## src/rtl/mmcm_drp_sequencer.sv

```systemverilog
// mmcm_drp_sequencer
// Reprograms the display MMCM through its DRP port so the pixel clock can be
// switched between video modes at runtime. For each mode, a list of NUM_REGS
// {addr, mask, value} entries is fetched from an external table. Each entry is
// applied as a read-modify-write while the MMCM is held in reset. Reset is then
// released and LOCKED is awaited, with a timeout and a full-reprogram retry.
//
// Ports:
//   clk_in       board clock, also the MMCM DCLK
//   resetn       asynchronous active-low reset
//   start        one-cycle request, honoured only in IDLE
//   mode_req     target mode, captured on an accepted start
//   busy         high whenever the sequencer is not idle
//   done         one-cycle pulse on a successful reprogram + lock
//   error        sticky failure flag, cleared by the next accepted start
//   cur_mode     last successfully programmed mode
//   locked_out   synchronised LOCKED, qualified by idle and no error
//   tbl_mode     table read mode
//   tbl_index    table read index
//   tbl_entry    {addr[38:32], mask[31:16], value[15:0]}, one cycle latency
//   drp_*        MMCM dynamic reconfiguration port
//   mmcm_rst     active-high MMCM reset
//   mmcm_locked  raw asynchronous MMCM LOCKED
module mmcm_drp_sequencer #(
   parameter int MODE_W       = 2,
   parameter int NUM_REGS     = 8,
   parameter int IDX_W        = 4,
   parameter int DRDY_TIMEOUT = 255,
   parameter int LOCK_TIMEOUT = 65535,
   parameter int RETRY_MAX    = 3
) (
   input  logic              clk_in,
   input  logic              resetn,
   input  logic              start,
   input  logic [MODE_W-1:0] mode_req,
   output logic              busy,
   output logic              done,
   output logic              error,
   output logic [MODE_W-1:0] cur_mode,
   output logic              locked_out,
   output logic [MODE_W-1:0] tbl_mode,
   output logic [IDX_W-1:0]  tbl_index,
   input  logic [38:0]       tbl_entry,
   output logic [6:0]        drp_daddr,
   output logic              drp_den,
   output logic              drp_dwe,
   output logic [15:0]       drp_di,
   input  logic [15:0]       drp_do,
   input  logic              drp_drdy,
   output logic              mmcm_rst,
   input  logic              mmcm_locked
);

   localparam int TMO_MAX = (LOCK_TIMEOUT > DRDY_TIMEOUT) ? LOCK_TIMEOUT : DRDY_TIMEOUT;
   localparam int CNT_W   = $clog2(TMO_MAX + 1);
   localparam int RTY_W   = $clog2(RETRY_MAX + 1);

   localparam logic [CNT_W-1:0] DRDY_LAST = CNT_W'(DRDY_TIMEOUT - 1);
   localparam logic [CNT_W-1:0] LOCK_LAST = CNT_W'(LOCK_TIMEOUT - 1);
   localparam logic [IDX_W-1:0] IDX_LAST  = IDX_W'(NUM_REGS - 1);
   localparam logic [RTY_W-1:0] RTY_LIMIT = RTY_W'(RETRY_MAX);

   typedef enum logic [3:0] {
      ST_IDLE,
      ST_RST_ASSERT,
      ST_FETCH,
      ST_RD,
      ST_WAIT_RD,
      ST_WR,
      ST_WAIT_WR,
      ST_RST_RELEASE,
      ST_WAIT_LOCK
   } state_t;

   state_t              state_q, state_d;
   logic [MODE_W-1:0]   mode_q, mode_d;
   logic [MODE_W-1:0]   cur_mode_q, cur_mode_d;
   logic [IDX_W-1:0]    index_q, index_d;
   logic                fetch_wait_q, fetch_wait_d;
   logic [6:0]          addr_q, addr_d;
   logic [15:0]         mask_q, mask_d;
   logic [15:0]         value_q, value_d;
   logic [15:0]         di_q, di_d;
   logic [CNT_W-1:0]    tmo_q, tmo_d;
   logic [RTY_W-1:0]    retry_q, retry_d;
   logic [RTY_W-1:0]    retry_inc;
   logic                error_q, error_d;
   logic                done_q, done_d;
   logic                mmcm_rst_q, mmcm_rst_d;
   logic                pon_q, pon_d;
   logic                lock_meta_q, lock_sync_q;

   // LOCKED comes straight from the MMCM's own clock domain, so it goes
   // through a plain two-flop synchroniser before anything looks at it.
   always_ff @(posedge clk_in or negedge resetn) begin
      if (!resetn) begin
         lock_meta_q <= 1'b0;
         lock_sync_q <= 1'b0;
      end else begin
         lock_meta_q <= mmcm_locked;
         lock_sync_q <= lock_meta_q;
      end
   end

   // State register. Reset lands in RST_RELEASE so the power-on MMCM
   // configuration is used as-is. pon_q marks that first lock, which must
   // not pulse done.
   always_ff @(posedge clk_in or negedge resetn) begin
      if (!resetn) begin
         state_q      <= ST_RST_RELEASE;
         mode_q       <= '0;
         cur_mode_q   <= '0;
         index_q      <= '0;
         fetch_wait_q <= 1'b0;
         addr_q       <= '0;
         mask_q       <= '0;
         value_q      <= '0;
         di_q         <= '0;
         tmo_q        <= '0;
         retry_q      <= '0;
         error_q      <= 1'b0;
         done_q       <= 1'b0;
         mmcm_rst_q   <= 1'b1;
         pon_q        <= 1'b1;
      end else begin
         state_q      <= state_d;
         mode_q       <= mode_d;
         cur_mode_q   <= cur_mode_d;
         index_q      <= index_d;
         fetch_wait_q <= fetch_wait_d;
         addr_q       <= addr_d;
         mask_q       <= mask_d;
         value_q      <= value_d;
         di_q         <= di_d;
         tmo_q        <= tmo_d;
         retry_q      <= retry_d;
         error_q      <= error_d;
         done_q       <= done_d;
         mmcm_rst_q   <= mmcm_rst_d;
         pon_q        <= pon_d;
      end
   end

   // Next-state logic. A single counter (tmo) serves both the drdy timeout
   // and the lock timeout, since the two waits never overlap. FETCH spends
   // two cycles: the first lets the table see the new index, the second
   // latches the entry.
   always_comb begin
      state_d      = state_q;
      mode_d       = mode_q;
      cur_mode_d   = cur_mode_q;
      index_d      = index_q;
      fetch_wait_d = fetch_wait_q;
      addr_d       = addr_q;
      mask_d       = mask_q;
      value_d      = value_q;
      di_d         = di_q;
      tmo_d        = tmo_q;
      retry_d      = retry_q;
      error_d      = error_q;
      done_d       = 1'b0;
      mmcm_rst_d   = mmcm_rst_q;
      pon_d        = pon_q;
      retry_inc    = retry_q + RTY_W'(1);

      case (state_q)
         ST_IDLE: begin
            if (start) begin
               mode_d  = mode_req;
               error_d = 1'b0;
               retry_d = '0;
               pon_d   = 1'b0;
               state_d = ST_RST_ASSERT;
            end
         end
         ST_RST_ASSERT: begin
            mmcm_rst_d   = 1'b1;
            index_d      = '0;
            fetch_wait_d = 1'b0;
            state_d      = ST_FETCH;
         end
         ST_FETCH: begin
            if (!fetch_wait_q) begin
               fetch_wait_d = 1'b1;
            end else begin
               fetch_wait_d = 1'b0;
               addr_d       = tbl_entry[38:32];
               mask_d       = tbl_entry[31:16];
               value_d      = tbl_entry[15:0];
               state_d      = ST_RD;
            end
         end
         ST_RD: begin
            tmo_d   = '0;
            state_d = ST_WAIT_RD;
         end
         ST_WAIT_RD: begin
            if (drp_drdy) begin
               di_d    = (drp_do & mask_q) | (value_q & ~mask_q);
               state_d = ST_WR;
            end else if (tmo_q == DRDY_LAST) begin
               error_d    = 1'b1;
               mmcm_rst_d = 1'b1;
               state_d    = ST_IDLE;
            end else begin
               tmo_d = tmo_q + CNT_W'(1);
            end
         end
         ST_WR: begin
            tmo_d   = '0;
            state_d = ST_WAIT_WR;
         end
         ST_WAIT_WR: begin
            if (drp_drdy) begin
               if (index_q == IDX_LAST) begin
                  state_d = ST_RST_RELEASE;
               end else begin
                  index_d = index_q + IDX_W'(1);
                  state_d = ST_FETCH;
               end
            end else if (tmo_q == DRDY_LAST) begin
               error_d    = 1'b1;
               mmcm_rst_d = 1'b1;
               state_d    = ST_IDLE;
            end else begin
               tmo_d = tmo_q + CNT_W'(1);
            end
         end
         ST_RST_RELEASE: begin
            mmcm_rst_d = 1'b0;
            tmo_d      = '0;
            state_d    = ST_WAIT_LOCK;
         end
         ST_WAIT_LOCK: begin
            if (lock_sync_q) begin
               done_d     = !pon_q;
               cur_mode_d = mode_q;
               state_d    = ST_IDLE;
            end else if (tmo_q == LOCK_LAST) begin
               retry_d = retry_inc;
               if (retry_inc < RTY_LIMIT) begin
                  state_d = ST_RST_ASSERT;
               end else begin
                  error_d    = 1'b1;
                  mmcm_rst_d = 1'b1;
                  state_d    = ST_IDLE;
               end
            end else begin
               tmo_d = tmo_q + CNT_W'(1);
            end
         end
         default: begin
            state_d = ST_IDLE;
         end
      endcase
   end

   // Outputs. DRP strobes are decoded from the one-cycle RD/WR states, so a
   // second transaction can only start after the previous drdy is consumed.
   always_comb begin
      busy       = (state_q != ST_IDLE);
      done       = done_q;
      error      = error_q;
      cur_mode   = cur_mode_q;
      locked_out = lock_sync_q && (state_q == ST_IDLE) && !error_q;
      tbl_mode   = mode_q;
      tbl_index  = index_q;
      drp_daddr  = addr_q;
      drp_den    = (state_q == ST_RD) || (state_q == ST_WR);
      drp_dwe    = (state_q == ST_WR);
      drp_di     = di_q;
      mmcm_rst   = mmcm_rst_q;
   end

endmodule

```

## config.mk

```make
export PLATFORM = asap7
export DESIGN_NAME = mmcm_drp_sequencer
export DESIGN_NICKNAME = d
export VERILOG_FILES = /design/src/rtl/mmcm_drp_sequencer.sv
export SDC_FILE = /design/constraint.sdc
export NUM_CORES = 1
export LEC_CHECK = 0
export BUFFER_PORTS_ARGS = -buffer_cell BUFx2_ASAP7_75t_R
export CELL_PAD_IN_SITES_DETAIL_PLACEMENT = 0
export CELL_PAD_IN_SITES_GLOBAL_PLACEMENT = 2
export CORE_MARGIN = 1
export CORE_UTILIZATION = 35
export CORNER = BC
export DETAILED_ROUTE_END_ITERATION = 16
export GPL_ROUTABILITY_DRIVEN = 0
export GPL_TIMING_DRIVEN = 0
export PLACE_DENSITY = 0.86
export SLEW_MARGIN = 10
export SYNTH_ARGS = -nofsm -noshare
export SYNTH_HDL_FRONTEND = slang
export SYNTH_SLANG_ARGS = --single-unit
```

## constraint.sdc

```tcl
# times in ps, capacitances in fF
create_clock -name clk_in -period 310 [get_ports clk_in]
set_input_delay 46.5 -clock clk_in [delete_from_list [all_inputs] [get_ports clk_in]]
set_output_delay 46.5 -clock clk_in [all_outputs]
set_load 5 [all_outputs]
```

==> reports/qor.yml, run 1 <==
worst_setup_hold_path_clk_slew_ps: 20
startpoint_type: "flop"
synthesis.instances: 457
rsz_0062_raised_after_global_routing: "false"
crit_required_ps: 264
ioPinCount: 100
total_inserted_antenna_cells: 0
detail_route.drc_violations: 0
postCtsSetupRepairBufs: 0
pwr_density_cell_nw_per_um2: 25620
max-slew-margin-rel_pct: 70.17
die_width_um: 15.89
floorplan.core_area_sq_um: 190.4
setup_viol: 0
sum_neg_setup_slack_ps: 0
synth-seq-area-share_pct: 51.63
globalRouteTotalUtil_pct: 7.274
synth_top_flop_cell: "DFFASRHQNx1"
detail_route.vias_per_cell: 6.345
mostFrequentLayoutCells: "BUFx2, DFFASRHQNx1, TIEHIx1"
timing.critical_path.fanout_max: 10
dp.final_hpwl_um: 1115
dieArea_sq_um: 252.6
floorplan.die.height_um: 15.89
maxClockFrequency_mhz: 3826
tritoncts: "built"
critPathLaunch: "state_q[0]"
finalHoldViolations: 0
mappedNetlistArea_sq_um: 67.55
syn_area_per_cell_sq_um: 0.1478
routed_wire_length_per_instance_um: 1.884
tightestPinTransition_ps: 95.45
grt_overflow_total: 0
max_cap_viol_count: 0
ys.warnings.count: 1
nFillCells: 991
timing.final.crit_share_pct: 84.31
maxSlewViolCount: 0
drt_first_pass_iters: 3
layout.cells.most_common: "BUFx2"
worstReg2RegStart: "state_q[0]"
number_of_buffers_created_by_cts: 9
critical_path.endpoint_type: "output port"
placement.io_buffers: 99
total_leakage_power_nw: 38.15
drt_first_iter_violations: 113
yosys.cell_types.count: 37
htree_num_levels: 3
hp-class: "input port to async pin"
layout_min_cycle_time_ps: 261.4
clockRootBuffer: "BUFx4"
cp.arrival_ps: 215
via_count: 4860
synth-async-reset-ratio_pct: 100.0
postLayoutCoreUtil_pct: 44.09
first_global_vias: 4695
insertion_delay_ps: 49
cp_class: "flop to output port"
grt_start_max_net_pins: 36
drive_above_1_share_pct: 31.78
final_nets: 723
drt_wl_total_um: 1443
grt_first_pass_wirelength_um: 2325
vdd_ir_drop_max_v: 0.004985
layout-area-overhead-vs-synth_pct: 24.26
register_bit_count_reported_by_yosys: 92
clock_sinks: 92
cts-root-to-sink-buffers: 2
fin_worst_skew_ps: 4.012
outcome: "completed"
site_rows: 51
fin_total_pwr_w: 0.002151
postRouteAntennaNets: 0
effective_utilization_at_floorplan_pct: 35.49
-- kinds of logic after synthesis --
group	after synthesis	synth area share, %
flip-flops	92	51.63
AO/OA/AOI/OAI	146	22.02
AND/OR/NAND/NOR	137	18.71
other	1	0.06475
XOR/XNOR	3	0.7123
buffers and inverters	78	6.864
-- per-layer routing --
metal / routed length [um] / track usage, %
M2: 562 / 16.59
M3: 682 / 14.24
M4: 154 / 3.058
M5: 44 / 1.859
M6: 0 / 0
M7: 0 / 0
-- layout make-up --
type / count / area (sq um) / area share (%)
Tap cell: 102 / 2.974 / 3.544
Tie cell: 92 / 4.024 / 4.794
Multi-Input combinational cell: 286 / 27.99 / 33.35
Inverter: 55 / 2.406 / 2.866
Clock inverter: 3 / 0.2770 / 0.3300
Sequential cell: 92 / 34.88 / 41.55
Timing Repair Buffer: 102 / 7.932 / 9.449
Clock buffer: 11 / 1.225 / 1.459
Buffer: 23 / 2.231 / 2.658
-- state kept, by name, summed over array words and instances (netlist names) --
register and flops:
drp_di 16, mask_q 16, tmo_q 16, value_q 16, drp_daddr 7, state_q 4, tbl_index 4, cur_mode 2
retry_q 2, tbl_mode 2, done 1, error 1, fetch_wait_q 1, lock_meta_q 1, lock_sync_q 1, mmcm_rst 1
pon_q 1
-- stage by stage --
| stage | instances | area, sq um | hold WS [ps] | setup WS [ps] |
|---|---|---|---|---|
| 4_1_cts | 766 | 83.94 | 4.796 | 46.92 |
| 5_1_grt | 766 | 83.94 | 1.803 | 39.27 |
| 6_report | 766 | 83.94 | 5.575 | 48.63 |
| 3_3_place_gp | 749 | 81.72 | 31.77 | 63.90 |
| 3_5_place_dp | 751 | 82.36 | 31.58 | 63.13 |
| 2_1_floorplan | 548 | 71.53 | 20.71 | 82.77 |
-- critical path, cell delays in order, from the launching register on --
cell and delay, ps:
DFFASRHQNx1 50, BUFx2 29, AND3x1 20, BUFx2 22, AND4x1 24, BUFx2 20
-- worst paths after layout --
check	depth (start not counted)	slack, ps	end
max	5	49	locked_out
min	1	6	cur_mode[0]
max reg2reg	8	58	mask_q[1]
min reg2reg	1	31	lock_sync_q
max in group asynchronous	3	208	value_q[11]
min in group clk_in	2	6	lock_meta_q
-- power by group --
group          switching, W  internal, W
logic              0.000603     0.000543
registers          0.000125     0.000626
clock network      0.000151     0.000102
total              0.000880      0.00127
-- synthesized netlist by cell type, types with 7 or more instances --
library cell  instances  area [sq um]
AND2x2                7        0.6124
AND3x1               13         1.137
AO21x1               70         6.124
BUFx2                15         1.094
DFFASRHQNx1          92         34.88
INVx1                55         2.406
NAND2x1              23         2.012
NOR2x1               52         4.549
OA211x2              11         1.283
OA21x2               40         4.082
OAI21x1               9         1.050
OR3x1                11        0.9623
OR4x1                10         1.021
-- what timing repair did --
action / 4_1_cts / 5_1_grt
hold buffers: 1 / 0
setup endpoints to repair: 0 / 0
hold endpoints to repair: 1 / 0
resized for setup: 0 / 0
(Power assumes the default switching activity.)
==> inputs of run 2 (changes only) <==
- CORE_UTILIZATION: 35 -> 34
- PLACE_DENSITY: 0.86 -> 0.87
- clock period: 310 -> 210 ps (I/O delays scaled with it)
==> run 2 against run 1 <==
The flow now finishes with violations (setup timing). Global-route usage is 0.16 points higher. Hold slack got worse by 5.3 ps. Routed wire length is 11% higher. Utilization grew 6.2 points. Critical path depth grew 4. Combinational power increased by 97%. Clock-buffer cell count fell by 1. Via count rose by 11%. Setup slack got worse by 66 ps. Critical endpoint is now tmo_q[4]. Largest cell class unchanged. Largest power group unchanged.
==> reports/qor.yml, run 2 (synthesis results as in run 1) <==
outcome: "finished with violations"  # was completed
failed_checks: "setup timing"
effective_utilization_at_floorplan_pct: 34.94  # was 35.49%
cts-root-to-sink-buffers: 2  # unchanged
vdd_ir_drop_max_v: 0.009183  # was 0.004985 V
total_inserted_antenna_cells: 0  # unchanged
first_global_vias: 5138  # was 4695
routed_wire_length_per_instance_um: 1.830  # was 1.884 um
sw_share_pct: 39.14  # was 40.90%
comb_power_share_pct: 60.5  # was 53.3%
dieArea_sq_um: 259.0  # was 252.6 sq um
drive_above_1_share_pct: 43.74  # was 31.78%
clock_sinks: 92  # unchanged
globalRouteTotalUtil_pct: 7.430  # was 7.274%
grt_overflow_total: 0  # unchanged
fin_worst_skew_ps: 3.658  # was 4.012 ps
htree_num_levels: 3  # unchanged
maxSlewViolCount: 0  # unchanged
worst_setup_hold_path_clk_slew_ps: 22  # was 20 ps
switching_power_w: 0.001460  # was 0.0008796 W
clockRootBuffer: "BUFx4"  # unchanged
drt_wl_total_um: 1605  # was 1443 um
site_rows: 51  # unchanged
maxClockFrequency_mhz: 4399
layout.cells.most_common: "BUFx2"  # unchanged
mostFrequentLayoutCells: "BUFx2, DFFASRHQNx1, TIEHIx1"  # unchanged
ioPinCount: 100  # unchanged
nFillCells: 1010  # was 991
number_of_buffers_created_by_cts: 9  # unchanged
floorplan.core_area_sq_um: 193.3  # was 190.4 sq um
setup_slack_ps: -17.30  # was 48.63 ps
hp-class: "input port to async pin"  # unchanged
grt_first_pass_wirelength_um: 2514  # was 2325 um
p_int_w: 0.002270  # was 0.001271 W
postRouteAntennaNets: 0  # unchanged
critical_path.endpoint_type: "flop"  # was output port
max_cap_viol_count: 0  # unchanged
pre_cts_ws_ps: -26.28  # was 63.13 ps
detail_route.vias_per_cell: 6.129  # was 6.345
finalHoldViolations: 0  # unchanged
placement.io_buffers: 99  # unchanged
power.clock.fraction_pct: 9.7  # was 11.8%
startpoint_type: "flop"  # unchanged
total_leakage_power_nw: 52.48  # was 38.15 nW
drt-m2-wl_um: 595  # was 562 um
rsz_0062_raised_after_global_routing: "true"  # was false
drt_first_iter_violations: 98  # was 113
wl_m4_um: 161  # was 154 um
final_nets: 833  # was 723
grt_start_max_net_pins: 37  # was 36
layout_min_cycle_time_ps: 227.3
seqPwrFrac_pct: 29.8  # was 34.9%
detail_route.drc_violations: 0  # unchanged
insertion_delay_ps: 50  # was 49 ps
timing.final.crit_share_pct: 108.2
setup_viol: 53  # was 0
cp.arrival_ps: 263  # was 215 ps
cp_class: "flop to flop"  # was flop to output port
detailroute.wirelength.m3_um: 795  # was 682 um
pwr_density_cell_nw_per_um2: 38370  # was 25620 nW/um^2
crit_required_ps: 246  # was 264 ps
max-slew-margin-rel_pct: 71.41  # was 70.17%
floorplan.die.height_um: 16.10  # was 15.89 um
layout-area-overhead-vs-synth_pct: 43.92  # was 24.26%
via_count: 5375  # was 4860
tritoncts: "built"  # unchanged
tightestPinTransition_ps: 91.50  # was 95.45 ps
dp.final_hpwl_um: 1106  # was 1115 um
drt_first_pass_iters: 3  # unchanged
sum_neg_setup_slack_ps: -287.7  # was 0 ps
die_width_um: 16.10  # was 15.89 um
timing.critical_path.fanout_max: 7  # was 10
run 2: cell type report:
cell class / instances / area, sq um / area share, %
Inverter: 55 / 2.522 / 2.594
Buffer: 22 / 3.674 / 3.779
Tap cell: 102 / 2.974 / 3.059
Sequential cell: 92 / 34.88 / 35.87
Tie cell: 92 / 4.024 / 4.139
Timing Repair Buffer: 213 / 18.65 / 19.18
Multi-Input combinational cell: 286 / 29.06 / 29.89
Clock inverter: 5 / 0.4520 / 0.4649
Clock buffer: 10 / 0.9914 / 1.020
run 2: final timing paths:
path	start	endpoint	slack [ps]	depth (start not counted)
max in group asynchronous	resetn	value_q[12]	110	4
worst max register to register	state_q[2]	tmo_q[4]	-17	9
worst min register to register	lock_meta_q	lock_sync_q	31	1
min in group clk_in	tbl_entry[14]	value_q[14]	3	3
worst min-delay path	resetn	cur_mode[1]	0.3	2
worst max-delay path	state_q[2]	tmo_q[4]	-17	9
run 2: worst max-delay path, stage by stage (launching register included):
cell and delay, ps:
DFFASRHQNx1 45, BUFx6f 19, AND2x4 15, AO32x2 26, AO32x1 25, AO21x2 22, BUFx6f 16, BUFx12f 14
OAI21x1 8, OA211x2 21
run 2: per-stage QoR:
step | instance area (sq um) | cells | utilization [%] | total power, W | hold slack, ps
finish | 97.22 | 877 | 50.29 | 0.003730 | 0.2898
CTS | 92.23 | 851 | 47.71 | 0.003491 | 0.8805
global placement | 82.20 | 749 | 42.52 | 0.002835 | 31.56
floorplan | 72.01 | 548 | - | 0.002530 | 5.708
detailed placement | 82.84 | 751 | 42.85 | 0.002852 | 32.14
global route | 97.22 | 877 | 50.29 | 0.003852 | 0.02252
run 2: power by group through the flow:
stage               registers [W]  clock network, W  logic, W
floorplan                 0.00111                 0   0.00142
global placement          0.00113                 0   0.00171
detailed placement        0.00113                 0   0.00172
CTS                       0.00110          0.000370   0.00202
global route              0.00112          0.000383   0.00234
finish                    0.00111          0.000363   0.00226
run 2: layer usage:
layer	vias to the layer above	GRT usage, %	share of wire, %
M1	2078	-	-
M2	2929	16.55	37
M3	318	14.89	50
M4	50	2.575	10
M5	0	2.313	3.2
M6	0	0	0
M7	-	0	0
run 2: repair_timing:
| item | 4_1_cts | 5_1_grt |
|---|---|---|
| endpoints found under the hold margin | 63 | 3 |
| gates cloned | 2 | 6 |
| setup endpoints to repair | 73 | 60 |
| hold buffers | 43 | 3 |
| setup buffers | 41 | 17 |
| pin swaps | 12 | 39 |
| resized for setup | 30 | 51 |
==> inputs of run 3 (changes only) <==
- RECOVER_POWER: not set -> 100
==> run 3 against run 2 <==
The run ends with hold timing, setup timing unresolved. Non-clock buffer count stayed put. Clock power hardly changed. Routed wire length hardly changed. Clock-buffer cell count stayed put. Critical path depth stayed put. Sequential power hardly changed. First-iteration DRC count is 5.1% higher. Combinational power hardly changed. Maximum frequency is 0.16% lower. Sequential cell count stayed put. Via count is 0.60% lower. Largest power group unchanged.
==> reports/qor.yml, run 3 (synthesis results as in run 1) <==
dieArea_sq_um: 259.0  # unchanged
clockRootBuffer: "BUFx4"  # unchanged
final_nets: 833  # unchanged
htree_num_levels: 3  # unchanged
timing.critical_path.fanout_max: 7  # unchanged
floorplan.core_area_sq_um: 193.3  # unchanged
tightestPinTransition_ps: 127.9  # was 91.50 ps
max_cap_viol_count: 0  # unchanged
total_inserted_antenna_cells: 0  # unchanged
setup_slack_ps: -17.66  # was -17.30 ps
crit_required_ps: 246  # about the same
drt_first_pass_iters: 4  # was 3
startpoint_type: "flop"  # unchanged
power.clock.fraction_pct: 9.8  # was 9.7%
timing.rr.end: "tmo_q[4]"  # unchanged
placed_cells: 751  # unchanged
insertion_delay_ps: 50  # about the same
dp.final_hpwl_um: 1106  # unchanged
via_count: 5343  # was 5375
mostFrequentLayoutCells: "BUFx2, DFFASRHQNx1, TIEHIx1"  # unchanged
cts-root-to-sink-buffers: 2  # unchanged
routed_wire_length_per_instance_um: 1.829  # was 1.830 um
number_of_buffers_created_by_cts: 9  # unchanged
layout.cells.non_filler: 877  # unchanged
rsz_0062_raised_after_global_routing: "true"  # unchanged
worstReg2RegStart: "state_q[2]"  # unchanged
nFillCells: 1010  # unchanged
outcome: "finished with violations"  # unchanged
switching_power_w: 0.001454  # was 0.001460 W
area_taken_by_multi_input_logic_gates_sq_um: 29.06  # unchanged
grt_overflow_total: 0  # unchanged
maxSlewViolCount: 0  # unchanged
die_width_um: 16.10  # unchanged
pwr_density_cell_nw_per_um2: 38390  # was 38370 nW/um^2
clock_sinks: 92  # unchanged
setup_viol: 58  # was 53
max-slew-margin-rel_pct: 60.04  # was 71.41%
cp.arrival_ps: 263  # about the same
globalRouteTotalUtil_pct: 7.430  # unchanged
layout_min_cycle_time_ps: 227.7  # was 227.3 ps
wl_m4_um: 157  # was 161 um
detailroute.wirelength.m3_um: 797  # was 795 um
sw_share_pct: 39.26  # was 39.14%
placed_area_sq_um: 82.84  # unchanged
fin_worst_skew_ps: 3.881  # was 3.658 ps
floorplan.die.height_um: 16.10  # unchanged
comb_power_share_pct: 60.2  # was 60.5%
critical_path.endpoint_type: "flop"  # unchanged
critPathLaunch: "state_q[2]"  # unchanged
drt_wl_total_um: 1604  # was 1605 um
layout.cells.most_common: "BUFx2"  # unchanged
tritoncts: "built"  # unchanged
hp-class: "input port to async pin"  # unchanged
maxClockFrequency_mhz: 4393  # was 4399 MHz
layout-area-overhead-vs-synth_pct: 42.87  # was 43.92%
site_rows: 51  # unchanged
drive_above_1_share_pct: 43.74  # unchanged
p_int_w: 0.002250  # was 0.002270 W
ioPinCount: 100  # unchanged
total_leakage_power_nw: 51.61  # was 52.48 nW
failed_checks: "hold timing, setup timing"  # was setup timing
detail_route.drc_violations: 0  # unchanged
postRouteAntennaNets: 0  # unchanged
first_global_vias: 5138  # unchanged
worst_setup_hold_path_clk_slew_ps: 22  # about the same
number_of_cells_traversed_by_the_worst_register_to_register_path: 9  # unchanged
drt-m2-wl_um: 599  # was 595 um
final.hold.worst_slack_ps: -1.625  # was 0.2898 ps
grt_first_pass_wirelength_um: 2514  # unchanged
worstSetupEndpoint: "tmo_q[4]"  # unchanged
r2r_setup_slack_ps: -18  # was -17 ps
finalHoldViolations: 3  # was 0
vdd_ir_drop_max_v: 0.009136  # was 0.009183 V
grt_start_max_net_pins: 37  # unchanged
effective_utilization_at_floorplan_pct: 34.94  # unchanged
timing.final.crit_share_pct: 108.4  # was 108.2%
cp_class: "flop to flop"  # unchanged
final_area_sq_um: 96.51  # was 97.22 sq um
seqPwrFrac_pct: 30.0  # was 29.8%
placement.io_buffers: 99  # unchanged
drt_first_iter_violations: 103  # was 98
seqCellArea_sq_um: 34.88  # unchanged
detail_route.vias_per_cell: 6.092  # was 6.129
-- run 3: repair_timing --
action                                  CTS  global route
setup buffers                            41            17
endpoints found under the setup margin   73            60
gates cloned                              2             6
endpoints found under the hold margin    63             3
pin swaps                                12            39
hold buffers                             43             3
resized for setup                        30            51
-- run 3: power by group through the flow --
stage	combinational (W)	clock, W	sequential, W
6_report	0.00223	0.000363	0.00111
5_1_grt	0.00232	0.000383	0.00113
4_1_cts	0.00202	0.000370	0.00110
3_5_place_dp	0.00172	0	0.00113
3_3_place_gp	0.00171	0	0.00113
2_1_floorplan	0.00142	0	0.00111
-- run 3: how the worst min path moves through the flow --
stage	from	endpoint	slack, ps	cells past startpoint
2_1_floorplan	resetn	mmcm_rst	6	0
6_report	resetn	cur_mode[1]	-2	2
3_5_place_dp	lock_meta_q	lock_sync_q	32	1
3_3_place_gp	lock_meta_q	lock_sync_q	32	1
5_1_grt	resetn	cur_mode[0]	-2	2
4_1_cts	start	error	0.9	3
-- run 3: layer usage --
layer	global-route usage, %	up-vias	share of wire [%]
M7	0	-	0
M6	0	0	0
M5	2.313	0	3.1
M4	2.575	51	9.8
M3	14.89	289	50
M2	16.55	2925	37
M1	-	2078	-
-- run 3: metrics by stage --
| step | worst slack, ps | util (%) | setup TNS (ps) | total power (W) |
|---|---|---|---|---|
| global placement | -24.44 | 42.52 | -781.7 | 0.002835 |
| finish | -17.66 | 49.92 | -441.4 | 0.003704 |
| global route | -20.23 | 49.92 | -750.9 | 0.003826 |
| detailed placement | -26.28 | 42.85 | -837.3 | 0.002852 |
| floorplan | -13.34 | - | -128.8 | 0.002530 |
| CTS | -17.48 | 47.71 | -217.1 | 0.003491 |
-- run 3: area by class of cell --
| type | instances | share of cell area [%] |
|---|---|---|
| Buffer | 22 | 3.807 |
| Timing Repair Buffer | 213 | 18.61 |
| Tie cell | 92 | 4.170 |
| Clock inverter | 5 | 0.4683 |
| Clock buffer | 10 | 1.027 |
| Sequential cell | 92 | 36.14 |
| Inverter | 55 | 2.583 |
| Multi-Input combinational cell | 286 | 30.11 |
| Tap cell | 102 | 3.082 |
-- run 3: worst max-delay path, stage by stage (launching register included) --
cell,delay (ps)
DFFASRHQNx1,45
BUFx6f,19
AND2x4,15
AO32x2,26
AO32x1,25
AO21x2,22
BUFx6f,16
BUFx12f,14
OAI21x1,8
OA211x2,21
